$ cat src/rtl/adder_seq_arbiter.sv
// Arbitrates two requesters onto one HALF-bit adder slice; each WIDTH-bit add runs low half then high half.
// Latency: request handshake at cycle N gives resp_valid in cycle N+3. Requests stall until the response is taken.
module adder_seq_arbiter #(
  parameter int WIDTH = 32
) (
  input  logic                  clk,
  input  logic                  rst,
  input  logic                  req0_valid,
  output logic                  req0_ready,
  input  logic [WIDTH-1:0]      req0_a,
  input  logic [WIDTH-1:0]      req0_b,
  input  logic                  req1_valid,
  output logic                  req1_ready,
  input  logic [WIDTH-1:0]      req1_a,
  input  logic [WIDTH-1:0]      req1_b,
  output logic [WIDTH/2-1:0]    add_a,
  output logic [WIDTH/2-1:0]    add_b,
  output logic                  add_cin,
  input  logic [WIDTH/2-1:0]    add_sum,
  input  logic                  add_cout,
  output logic                  resp_valid,
  input  logic                  resp_ready,
  output logic                  resp_id,
  output logic [WIDTH-1:0]      resp_sum,
  output logic                  resp_carry,
  output logic                  resp_ovf
);

  localparam int HALF = WIDTH / 2;

  typedef enum logic [1:0] {IDLE, LO, HI, DONE} state_t;

  state_t            state_q, state_d;
  logic              last_grant_q, last_grant_d;
  logic              id_q, id_d;
  logic [WIDTH-1:0]  op_a_q, op_a_d;
  logic [WIDTH-1:0]  op_b_q, op_b_d;
  logic [HALF-1:0]   sum_lo_q, sum_lo_d;
  logic              carry_q, carry_d;
  logic              resp_valid_q, resp_valid_d;
  logic              resp_id_q, resp_id_d;
  logic [WIDTH-1:0]  resp_sum_q, resp_sum_d;
  logic              resp_carry_q, resp_carry_d;
  logic              resp_ovf_q, resp_ovf_d;
  logic              gnt0, gnt1;

  // On a tie, the requester that did not win last time gets the slice.
  assign gnt0 = req0_valid & (~req1_valid | last_grant_q);
  assign gnt1 = req1_valid & (~req0_valid | ~last_grant_q);

  always_ff @(posedge clk or posedge rst) begin
    if (rst) begin
      state_q      <= IDLE;
      last_grant_q <= 1'b1;
      id_q         <= 1'b0;
      op_a_q       <= '0;
      op_b_q       <= '0;
      sum_lo_q     <= '0;
      carry_q      <= 1'b0;
      resp_valid_q <= 1'b0;
      resp_id_q    <= 1'b0;
      resp_sum_q   <= '0;
      resp_carry_q <= 1'b0;
      resp_ovf_q   <= 1'b0;
    end else begin
      state_q      <= state_d;
      last_grant_q <= last_grant_d;
      id_q         <= id_d;
      op_a_q       <= op_a_d;
      op_b_q       <= op_b_d;
      sum_lo_q     <= sum_lo_d;
      carry_q      <= carry_d;
      resp_valid_q <= resp_valid_d;
      resp_id_q    <= resp_id_d;
      resp_sum_q   <= resp_sum_d;
      resp_carry_q <= resp_carry_d;
      resp_ovf_q   <= resp_ovf_d;
    end
  end

  always_comb begin
    state_d      = state_q;
    last_grant_d = last_grant_q;
    id_d         = id_q;
    op_a_d       = op_a_q;
    op_b_d       = op_b_q;
    sum_lo_d     = sum_lo_q;
    carry_d      = carry_q;
    resp_valid_d = resp_valid_q;
    resp_id_d    = resp_id_q;
    resp_sum_d   = resp_sum_q;
    resp_carry_d = resp_carry_q;
    resp_ovf_d   = resp_ovf_q;
    req0_ready   = 1'b0;
    req1_ready   = 1'b0;
    add_a        = '0;
    add_b        = '0;
    add_cin      = 1'b0;
    case (state_q)
      IDLE: begin
        req0_ready = gnt0;
        req1_ready = gnt1;
        if (gnt0 | gnt1) begin
          op_a_d       = gnt1 ? req1_a : req0_a;
          op_b_d       = gnt1 ? req1_b : req0_b;
          id_d         = gnt1;
          last_grant_d = gnt1;
          state_d      = LO;
        end
      end
      LO: begin
        add_a    = op_a_q[HALF-1:0];
        add_b    = op_b_q[HALF-1:0];
        sum_lo_d = add_sum;
        carry_d  = add_cout;
        state_d  = HI;
      end
      HI: begin
        add_a        = op_a_q[WIDTH-1:HALF];
        add_b        = op_b_q[WIDTH-1:HALF];
        add_cin      = carry_q;
        resp_sum_d   = {add_sum, sum_lo_q};
        resp_carry_d = add_cout;
        resp_ovf_d   = (op_a_q[WIDTH-1] == op_b_q[WIDTH-1]) &
                       (add_sum[HALF-1] != op_a_q[WIDTH-1]);
        resp_id_d    = id_q;
        resp_valid_d = 1'b1;
        state_d      = DONE;
      end
      DONE: begin
        if (resp_ready) begin
          resp_valid_d = 1'b0;
          state_d      = IDLE;
        end
      end
      default: state_d = IDLE;
    endcase
  end

  assign resp_valid = resp_valid_q;
  assign resp_id    = resp_id_q;
  assign resp_sum   = resp_sum_q;
  assign resp_carry = resp_carry_q;
  assign resp_ovf   = resp_ovf_q;

endmodule

$ cat config.mk
export PLATFORM = asap7
export DESIGN_NAME = adder_seq_arbiter
export DESIGN_NICKNAME = d
export VERILOG_FILES = /design/src/rtl/adder_seq_arbiter.sv
export SDC_FILE = /design/constraint.sdc
export NUM_CORES = 1
export LEC_CHECK = 0
export ABC_AREA = 0
export BUFFER_PORTS_ARGS = -buffer_cell BUFx4_ASAP7_75t_R
export CAP_MARGIN = 20
export CORE_MARGIN = 1
export CORE_UTILIZATION = 28
export CORNER = BC
export DETAILED_ROUTE_END_ITERATION = 8
export GPL_ROUTABILITY_DRIVEN = 0
export PLACE_DENSITY = 0.56
export SYNTH_ARGS = -nofsm -noshare
export SYNTH_HDL_FRONTEND = slang
export SYNTH_SLANG_ARGS = --single-unit
$ cat constraint.sdc
# times in ps, capacitances in fF
create_clock -name clk -period 600 [get_ports clk]
set_input_delay 90 -clock clk [delete_from_list [all_inputs] [get_ports clk]]
set_output_delay 90 -clock clk [all_outputs]
set_load 5 [all_outputs]
$ cat asap7_excerpts/config.mk
# From asap7/config.mk (excerpt)
# The design's config.mk overrides what is set with ?=.
export DONT_USE_CELLS          = *x1p*_ASAP7* *xp*_ASAP7*
export DONT_USE_CELLS          += SDF* ICG*
export IO_PLACER_H             ?= M4
export IO_PLACER_V             ?= M5
export MIN_ROUTING_LAYER       ?= M2
export MIN_CLK_ROUTING_LAYER   ?= M4
export MAX_ROUTING_LAYER       ?= M7
$ cat asap7_excerpts/tech.lef
# From asap7/lef/asap7_tech_1x_201209.lef (excerpt)
LAYER M2
  TYPE ROUTING ;
  DIRECTION HORIZONTAL ;
  WIDTH 0.018 ;
  PITCH 0.045 0.036 ;
END M2
LAYER M3
  TYPE ROUTING ;
  DIRECTION VERTICAL ;
  PITCH 0.036 ;
  WIDTH 0.018 ;
END M3
LAYER M4
  TYPE ROUTING ;
  DIRECTION HORIZONTAL ;
  PITCH 0.048 ;
  WIDTH 0.024 ;
END M4
LAYER M5
  TYPE ROUTING ;
  DIRECTION VERTICAL ;
  PITCH 0.048 ;
  WIDTH 0.024 ;
END M5
LAYER M6
  TYPE ROUTING ;
  DIRECTION HORIZONTAL ;
  PITCH 0.064 ;
  WIDTH 0.032 ;
END M6
LAYER M7
  TYPE ROUTING ;
  DIRECTION VERTICAL ;
  PITCH 0.064 ;
  WIDTH 0.032 ;
  TYPE ROUTING ;
  DIRECTION VERTICAL ;
END M7
# From asap7/lef/asap7sc7p5t_28_R_1x_220121a.lef (excerpt)
SITE asap7sc7p5t
  CLASS CORE ;
  SIZE 0.054 BY 0.270 ;
END asap7sc7p5t
$ cat asap7_excerpts/setRC.tcl
# From asap7/setRC.tcl (excerpt)
# Resistance in kohm and capacitance in fF, per um of wire. Final timing uses extracted values instead.
set_layer_rc -layer M2 -resistance 4.62311E-02 -capacitance 1.84542E-01
set_layer_rc -layer M3 -resistance 3.63251E-02 -capacitance 1.53955E-01
set_layer_rc -layer M4 -resistance 2.03083E-02 -capacitance 1.89434E-01
set_layer_rc -layer M5 -resistance 1.93005E-02 -capacitance 1.71593E-01
set_layer_rc -layer M6 -resistance 1.18619E-02 -capacitance 1.76146E-01
set_layer_rc -layer M7 -resistance 1.25311E-02 -capacitance 1.47030E-01
set_wire_rc -signal -resistance 3.23151E-02 -capacitance 1.73323E-01
set_wire_rc -clock -resistance 5.13971E-02 -capacitance 1.44549E-01
$ cat asap7_excerpts/cells.lib
/* Excerpt of the cell library that the flow read, with its values unchanged. It holds, for a
   selection of cell families, the type with the most total area after synthesis. Some cells of the
   worst setup path after synthesis are included. Delay tables are given for some arcs of that path,
   cut to the rows and columns near its slews and loads. The other tables are samples, cut to their
   first index points. All files have the units and conditions of the first. Everything else is left
   out. */
/* asap7/lib/NLDM/asap7sc7p5t_AO_RVT_FF_nldm_211120.lib.gz */
library (asap7sc7p5t_AO_RVT_FF_nldm_211120) {
  delay_model : table_lookup;
  capacitive_load_unit (1,ff);
  leakage_power_unit : "1pW";
  time_unit : "1ps";
  voltage_unit : "1V";
  nom_temperature : 0;
  nom_voltage : 0.77;
  operating_conditions (PVT_0P77V_0C) {
    process : 1;
    temperature : 0;
    voltage : 0.77;
  }
  power_lut_template (power_template_7x7_x1) {
    variable_1 : input_transition_time;
    variable_2 : total_output_net_capacitance;
  }
  cell (AOI22x1_ASAP7_75t_R) {
    area : 0.1458;
    leakage_power () {
      value : 122.703;
    }
    pin (Y) {
      direction : output;
      function : "(!A1 * !B1) + (!A1 * !B2) + (!A2 * !B1) + (!A2 * !B2)";
      internal_power () {
        related_pin : "B2";
        when : "(!A1 * !A2 * B1)";
        rise_power (power_template_7x7_x1) {
          index_1 ("5, 10, 20");
          index_2 ("0.72, 1.44");
          values ( \
            "0.582733, 0.590136", \
            "0.571042, 0.578656", \
            "0.563474, 0.56732" \
          );
        }
      }
    }
    pin (A1) {
      direction : input;
      capacitance : 1.19891;
    }
    pin (A2) {
      direction : input;
      capacitance : 1.33496;
    }
    pin (B1) {
      direction : input;
      capacitance : 1.10319;
    }
    pin (B2) {
      direction : input;
      capacitance : 1.24856;
    }
  }
}
/* asap7/lib/NLDM/asap7sc7p5t_INVBUF_RVT_FF_nldm_220122.lib.gz */
library (asap7sc7p5t_INVBUF_RVT_FF_nldm_211120) {
  lu_table_template (delay_template_7x7_x1) {
    variable_1 : input_net_transition;
    variable_2 : total_output_net_capacitance;
  }
  cell (BUFx3_ASAP7_75t_R) {
    area : 0.08748;
    pin (Y) {
      direction : output;
      function : "A";
      timing () {
        related_pin : "A";
        timing_sense : positive_unate;
        timing_type : combinational;
        cell_fall (delay_template_7x7_x1) {
          index_1 ("5, 10");
          index_2 ("5.76, 11.52");
          values ( \
            "16.5021, 21.2998", \
            "18.1104, 22.91" \
          );
        }
      }
    }
    pin (A) {
      direction : input;
      capacitance : 0.693513;
    }
  }
  cell (INVx1_ASAP7_75t_R) {
    area : 0.04374;
    pin (Y) {
      direction : output;
      function : "!A";
      timing () {
        related_pin : "A";
        timing_sense : negative_unate;
        timing_type : combinational;
        cell_fall (delay_template_7x7_x1) {
          index_1 ("5, 10, 20");
          index_2 ("0.72, 1.44, 2.88");
          values ( \
            "4.69356, 6.37879, 9.72935", \
            "5.91043, 7.93671, 11.3697", \
            "7.4414, 10.1602, 14.3589" \
          );
        }
      }
    }
    pin (A) {
      direction : input;
      capacitance : 0.683716;
    }
  }
}
/* asap7/lib/NLDM/asap7sc7p5t_OA_RVT_FF_nldm_211120.lib.gz */
library (asap7sc7p5t_OA_RVT_FF_nldm_211120) {
  lu_table_template (delay_template_7x7_x1) {
    variable_1 : input_net_transition;
    variable_2 : total_output_net_capacitance;
  }
  cell (OA21x2_ASAP7_75t_R) {
    area : 0.10206;
    leakage_power () {
      value : 118.393;
    }
    pin (Y) {
      direction : output;
      function : "(A1 * B) + (A2 * B)";
      timing () {
        related_pin : "A2";
        timing_sense : positive_unate;
        timing_type : combinational;
        cell_fall (delay_template_7x7_x1) {
          index_1 ("5, 10");
          index_2 ("1.44, 2.88");
          values ( \
            "16.8908, 19.3758", \
            "18.2879, 20.7219" \
          );
        }
      }
    }
    pin (A1) {
      direction : input;
      capacitance : 0.618357;
    }
    pin (A2) {
      direction : input;
      capacitance : 0.64849;
    }
    pin (B) {
      direction : input;
      capacitance : 0.636321;
    }
  }
}
/* asap7/lib/NLDM/asap7sc7p5t_SIMPLE_RVT_FF_nldm_211120.lib.gz */
library (asap7sc7p5t_SIMPLE_RVT_FF_nldm_250407) {
  lu_table_template (delay_template_7x7) {
    variable_1 : input_net_transition;
    variable_2 : total_output_net_capacitance;
  }
  cell (AND2x2_ASAP7_75t_R) {
    area : 0.08748;
    pin (Y) {
      direction : output;
      function : "(A * B)";
      timing () {
        related_pin : "A";
        timing_sense : positive_unate;
        timing_type : combinational;
        cell_fall (delay_template_7x7) {
          index_1 ("10, 20");
          index_2 ("2.88, 5.76");
          values ( \
            "18.7461, 22.5859", \
            "22.0731, 25.917" \
          );
        }
      }
    }
    pin (A) {
      direction : input;
      capacitance : 0.565527;
    }
    pin (B) {
      direction : input;
      capacitance : 0.577011;
    }
  }
  cell (NAND2x1_ASAP7_75t_R) {
    area : 0.08748;
    cell_leakage_power : 73.0228;
    leakage_power () {
      value : 73.0228;
    }
    pin (Y) {
      direction : output;
      function : "(!A) + (!B)";
    }
    pin (A) {
      direction : input;
      capacitance : 1.07898;
    }
    pin (B) {
      direction : input;
      capacitance : 1.08055;
    }
  }
}
/* asap7/lib/NLDM/asap7sc7p5t_SEQ_RVT_FF_nldm_220123.lib */
library (asap7sc7p5t_SEQ_RVT_FF_nldm_220123) {
  power_lut_template (passive_power_template_7x1) {
    variable_1 : input_transition_time;
  }
  cell (DFFASRHQNx1_ASAP7_75t_R) {
    area : 0.37908;
    leakage_power () {
      value : 190.671;
    }
    pin (QN) {
      direction : output;
      function : "IQN";
    }
    pin (CLK) {
      direction : input;
      capacitance : 0.503152;
      internal_power () {
        when : "(!D * !RESETN * !SETN * !QN)";
        rise_power (passive_power_template_7x1) {
          index_1 ("5, 10");
          values ( \
            "0.3345, 0.32966" \
          );
        }
      }
    }
    pin (D) {
      direction : input;
      capacitance : 0.623429;
    }
    pin (RESETN) {
      direction : input;
      capacitance : 0.802909;
    }
    pin (SETN) {
      direction : input;
      capacitance : 1.16446;
    }
    ff (IQN,IQNN) {
      clear : "!SETN";
      clocked_on : "CLK";
      next_state : "!D";
      preset : "!RESETN";
    }
  }
}
The excerpt's cells in the synthesized netlist
{"lib_cell": "DFFASRHQNx1", "count": 121, "total_area_um2": 45.869}
{"lib_cell": "AOI22x1", "count": 64, "total_area_um2": 9.331}
{"lib_cell": "NAND2x1", "count": 100, "total_area_um2": 8.748}
{"lib_cell": "OA21x2", "count": 53, "total_area_um2": 5.409}
{"lib_cell": "INVx1", "count": 41, "total_area_um2": 1.793}
{"lib_cell": "BUFx3", "count": 15, "total_area_um2": 1.312}
{"lib_cell": "AND2x2", "count": 4, "total_area_um2": 0.350}
{"lib_cell": "types not in the excerpt (17)", "count": 166, "total_area_um2": 19.698}
{"lib_cell": "all cells", "count": 564, "total_area_um2": 92.510}

Cell delays on the worst setup path before layout
Ideal clock, no wire load.
{"block": "synth_path_start", "path_type": "input-to-output", "input_arrival_ps": 90.0}
{"lib_cell": "INVx1", "pins": "A -> Y", "edge_in_out": "rise -> fall", "in_slew_ps": 0.0, "fanout": 2, "load_fF": 1.73, "arc_delay_ps": 5.5, "out_arrival_ps": 95.5}
{"lib_cell": "OA21x2", "pins": "A2 -> Y", "edge_in_out": "fall -> fall", "in_slew_ps": 9.1, "fanout": 2, "load_fF": 1.27, "arc_delay_ps": 17.7, "out_arrival_ps": 113.2}
{"lib_cell": "BUFx3", "pins": "A -> Y", "edge_in_out": "fall -> fall", "in_slew_ps": 8.2, "fanout": 10, "load_fF": 8.38, "arc_delay_ps": 19.7, "out_arrival_ps": 132.9}
{"lib_cell": "AND2x2", "pins": "A -> Y", "edge_in_out": "fall -> fall", "in_slew_ps": 16.9, "fanout": 2, "load_fF": 5.63, "arc_delay_ps": 24.7, "out_arrival_ps": 157.7}
{"block": "synth_path_end", "arrival_ps": 157.7, "t_required_ps": 510.0, "path_slack_ps": 352.3}

==> metrics <==
Peak supply drop 2930 µV; Ys Warns 1; area of the die 407 µm²; CTS tree done; Critical Path RT 510 ps; die height 20.2 µm; PwrDens 15900 nW/µm²; Synth top area share 49.6%; clock-pin slew on the worst setup and hold paths 13 ps; grt ovf 0; Mapped Cells 564; worst r2r path cells 5; mean cell area of the mapped netlist 0.164 µm²; Final Critical Period 435 ps; DR vias/cell 6.46; endpoint of the worst-slack reg-to-reg timing path op_b_q[10]; Final Cycle Share 72.5%; async set-reset flop share out of synthesis 100%; setup repair bufs after CTS 0; Slew headroom 39.4%; Num CTS Buffers 17; RSZ-0062 raised after global routing no; clock buffer depth 2; crit path kind register to output pin; Avg WL per Cell 2.28 µm; Initial Utilization 28.2%; Setup crit end add_a[3]; global-route wire length before repair 3550 µm; Commonest cells post-synth DFFASRHQNx1 (121), NAND2x1 (100), AOI21x1 (65); Final nets 1034; IO Pins 221; Final HPWL DP 1710 µm; worst reg-to-reg setup slack 265 ps; pin count of the biggest net entering global routing 52; via count 6662; Worst Path Arrival 345 ps; IO Port Bufs 220; Synth area leader DFFASRHQNx1; mapped cell area 92.5 µm²; fmax 2300 MHz; vias in the first global route 6309; core area 328 µm²; Residual DRC 0; Die X-Extent 20.2 µm; H-tree level count 4; sequential fraction of the synthesis area 49.6%; Layout area overhead 35.7%; clock sinks 121; WL final 2350 µm; hold_buf cts 0; post-route antenna net violation count 0; Worst R2R Start state_q[1]; # setup viols final 0; endpoint class of the critical path output pin; filler cell count in the final layout 1656; CTS root buf BUFx4; max-cap violations 0; # rows 67; Worst Setup SP state_q[1]; leakage power 61.7 nW; Post-synth top flop DFFASRHQNx1; dominant cell by count in the synthesized netlist DFFASRHQNx1; setup tns final 0 ps; share of post-route cells with drive strength above 1 36.2%; Post-Route Skew 5.09 ps; status finished clean; GRT Overall Usage 7.09%; number of DRC markers in iteration 0 144; clock latency on the worst-skew pair 63 ps; min-delay worst type register to register; Antenna diodes 0; final hold vios 0; Max Slew Vio Count 0; post-cts resize count 0; Pre-antenna DRT Iters 4; largest cells by area after synthesis DFFASRHQNx1 (50%), AOI22x1 (10%), NAND2x1 (9.5%); post-synth cell types 24; Startpoint Class register; Core Util, Final 38.2%; post-synthesis register bit count 121; Worst Max-Slew Pin Slew 194 ps; crit-path max FO 35
-- worst min-delay path by stage --
stage	from	to	slack (ps)	cells past startpoint
2_1_floorplan	resp_ovf	resp_ovf	38	1
3_3_place_gp	resp_ovf	resp_ovf	40	1
3_5_place_dp	op_b_q[30]	op_b_q[30]	40	1
4_1_cts	op_b_q[25]	op_b_q[25]	41	1
5_1_grt	add_sum[4]	sum_lo_q[4]	42	2
6_report	op_a_q[18]	op_a_q[18]	40	1
-- placed cells by master, fill, tap and decap left out, drive strengths merged --
cell	netlist	final
AOI22	64	64
NOR2	1	1
TIEHI	1	121
INV	43	54
DFFASRHQN	121	121
AOI21	65	65
AND2	5	5
OR3	20	20
CKINVDC	0	3
BUF	47	246
NAND2	103	103
OAI21	1	1
OR2	1	1
OA21	53	53
AND3	3	3
AO21	3	3
OAI22	33	33
-- worst max-delay path, cell delays in order (launching register included) --
cell and delay (ps):
DFFASRHQNx1 103, INVx2 23, NAND2x2 83, OAI22x1 21, BUFx4 30
-- cell families after synthesis --
| group | Yosys count | synth area share, % |
|---|---|---|
| other | 1 | 0.0473 |
| buffers and inverters | 90 | 7.80 |
| flip-flops | 121 | 49.6 |
| AND/OR/NAND/NOR | 133 | 12.8 |
| AO/OA/AOI/OAI | 219 | 29.7 |
-- routing by layer --
layer,wire [µm],part of all wire (%),GRT usage [%]
M2,909,39,15.4
M3,1000,43,12.1
M4,238,10,3.81
M5,198,8.4,4.07
M6,0,0,0
M7,0,0,0
-- flip-flops by register name, indices dropped and copies added (netlist names), 2 cells and up --
name      flops
op_b_q       32
sum_lo_q     16
state_q       2
op_a_q       32
resp_sum     32
-- where the power goes --
part / internal (mW) / total (mW) / switching, mW
Combinational: 0.451 / 0.973 / 0.522
Clock: 0.185 / 0.338 / 0.153
Sequential: 0.547 / 0.687 / 0.140
-- final cells by class --
class	count	area, µm²	share of cell area (%)
flip-flops and latches	121	45.9	36.5
multi-input cells	352	39.4	31.4
repair buffers	228	23.6	18.8
tie cells	121	5.29	4.22
well taps	134	3.91	3.11
clock buffers	18	3.60	2.87
clock inverters	14	1.97	1.57
inverters	43	1.95	1.56
-- through the flow --
stage | instance area [µm²] | hold WS (ps) | worst slack (ps) | instances | total power, mW
floorplan | 97.8 | 38.1 | 195 | 684 | 1.41
global placement | 120 | 40.0 | 243 | 998 | 1.67
detailed placement | 120 | 40.2 | 236 | 999 | 1.67
CTS | 126 | 40.7 | 167 | 1031 | 2.01
global route | 126 | 41.6 | 150 | 1031 | 2.07
finish | 126 | 40.4 | 165 | 1031 | 2.00
Note: power is estimated with default switching activity, not from simulation.
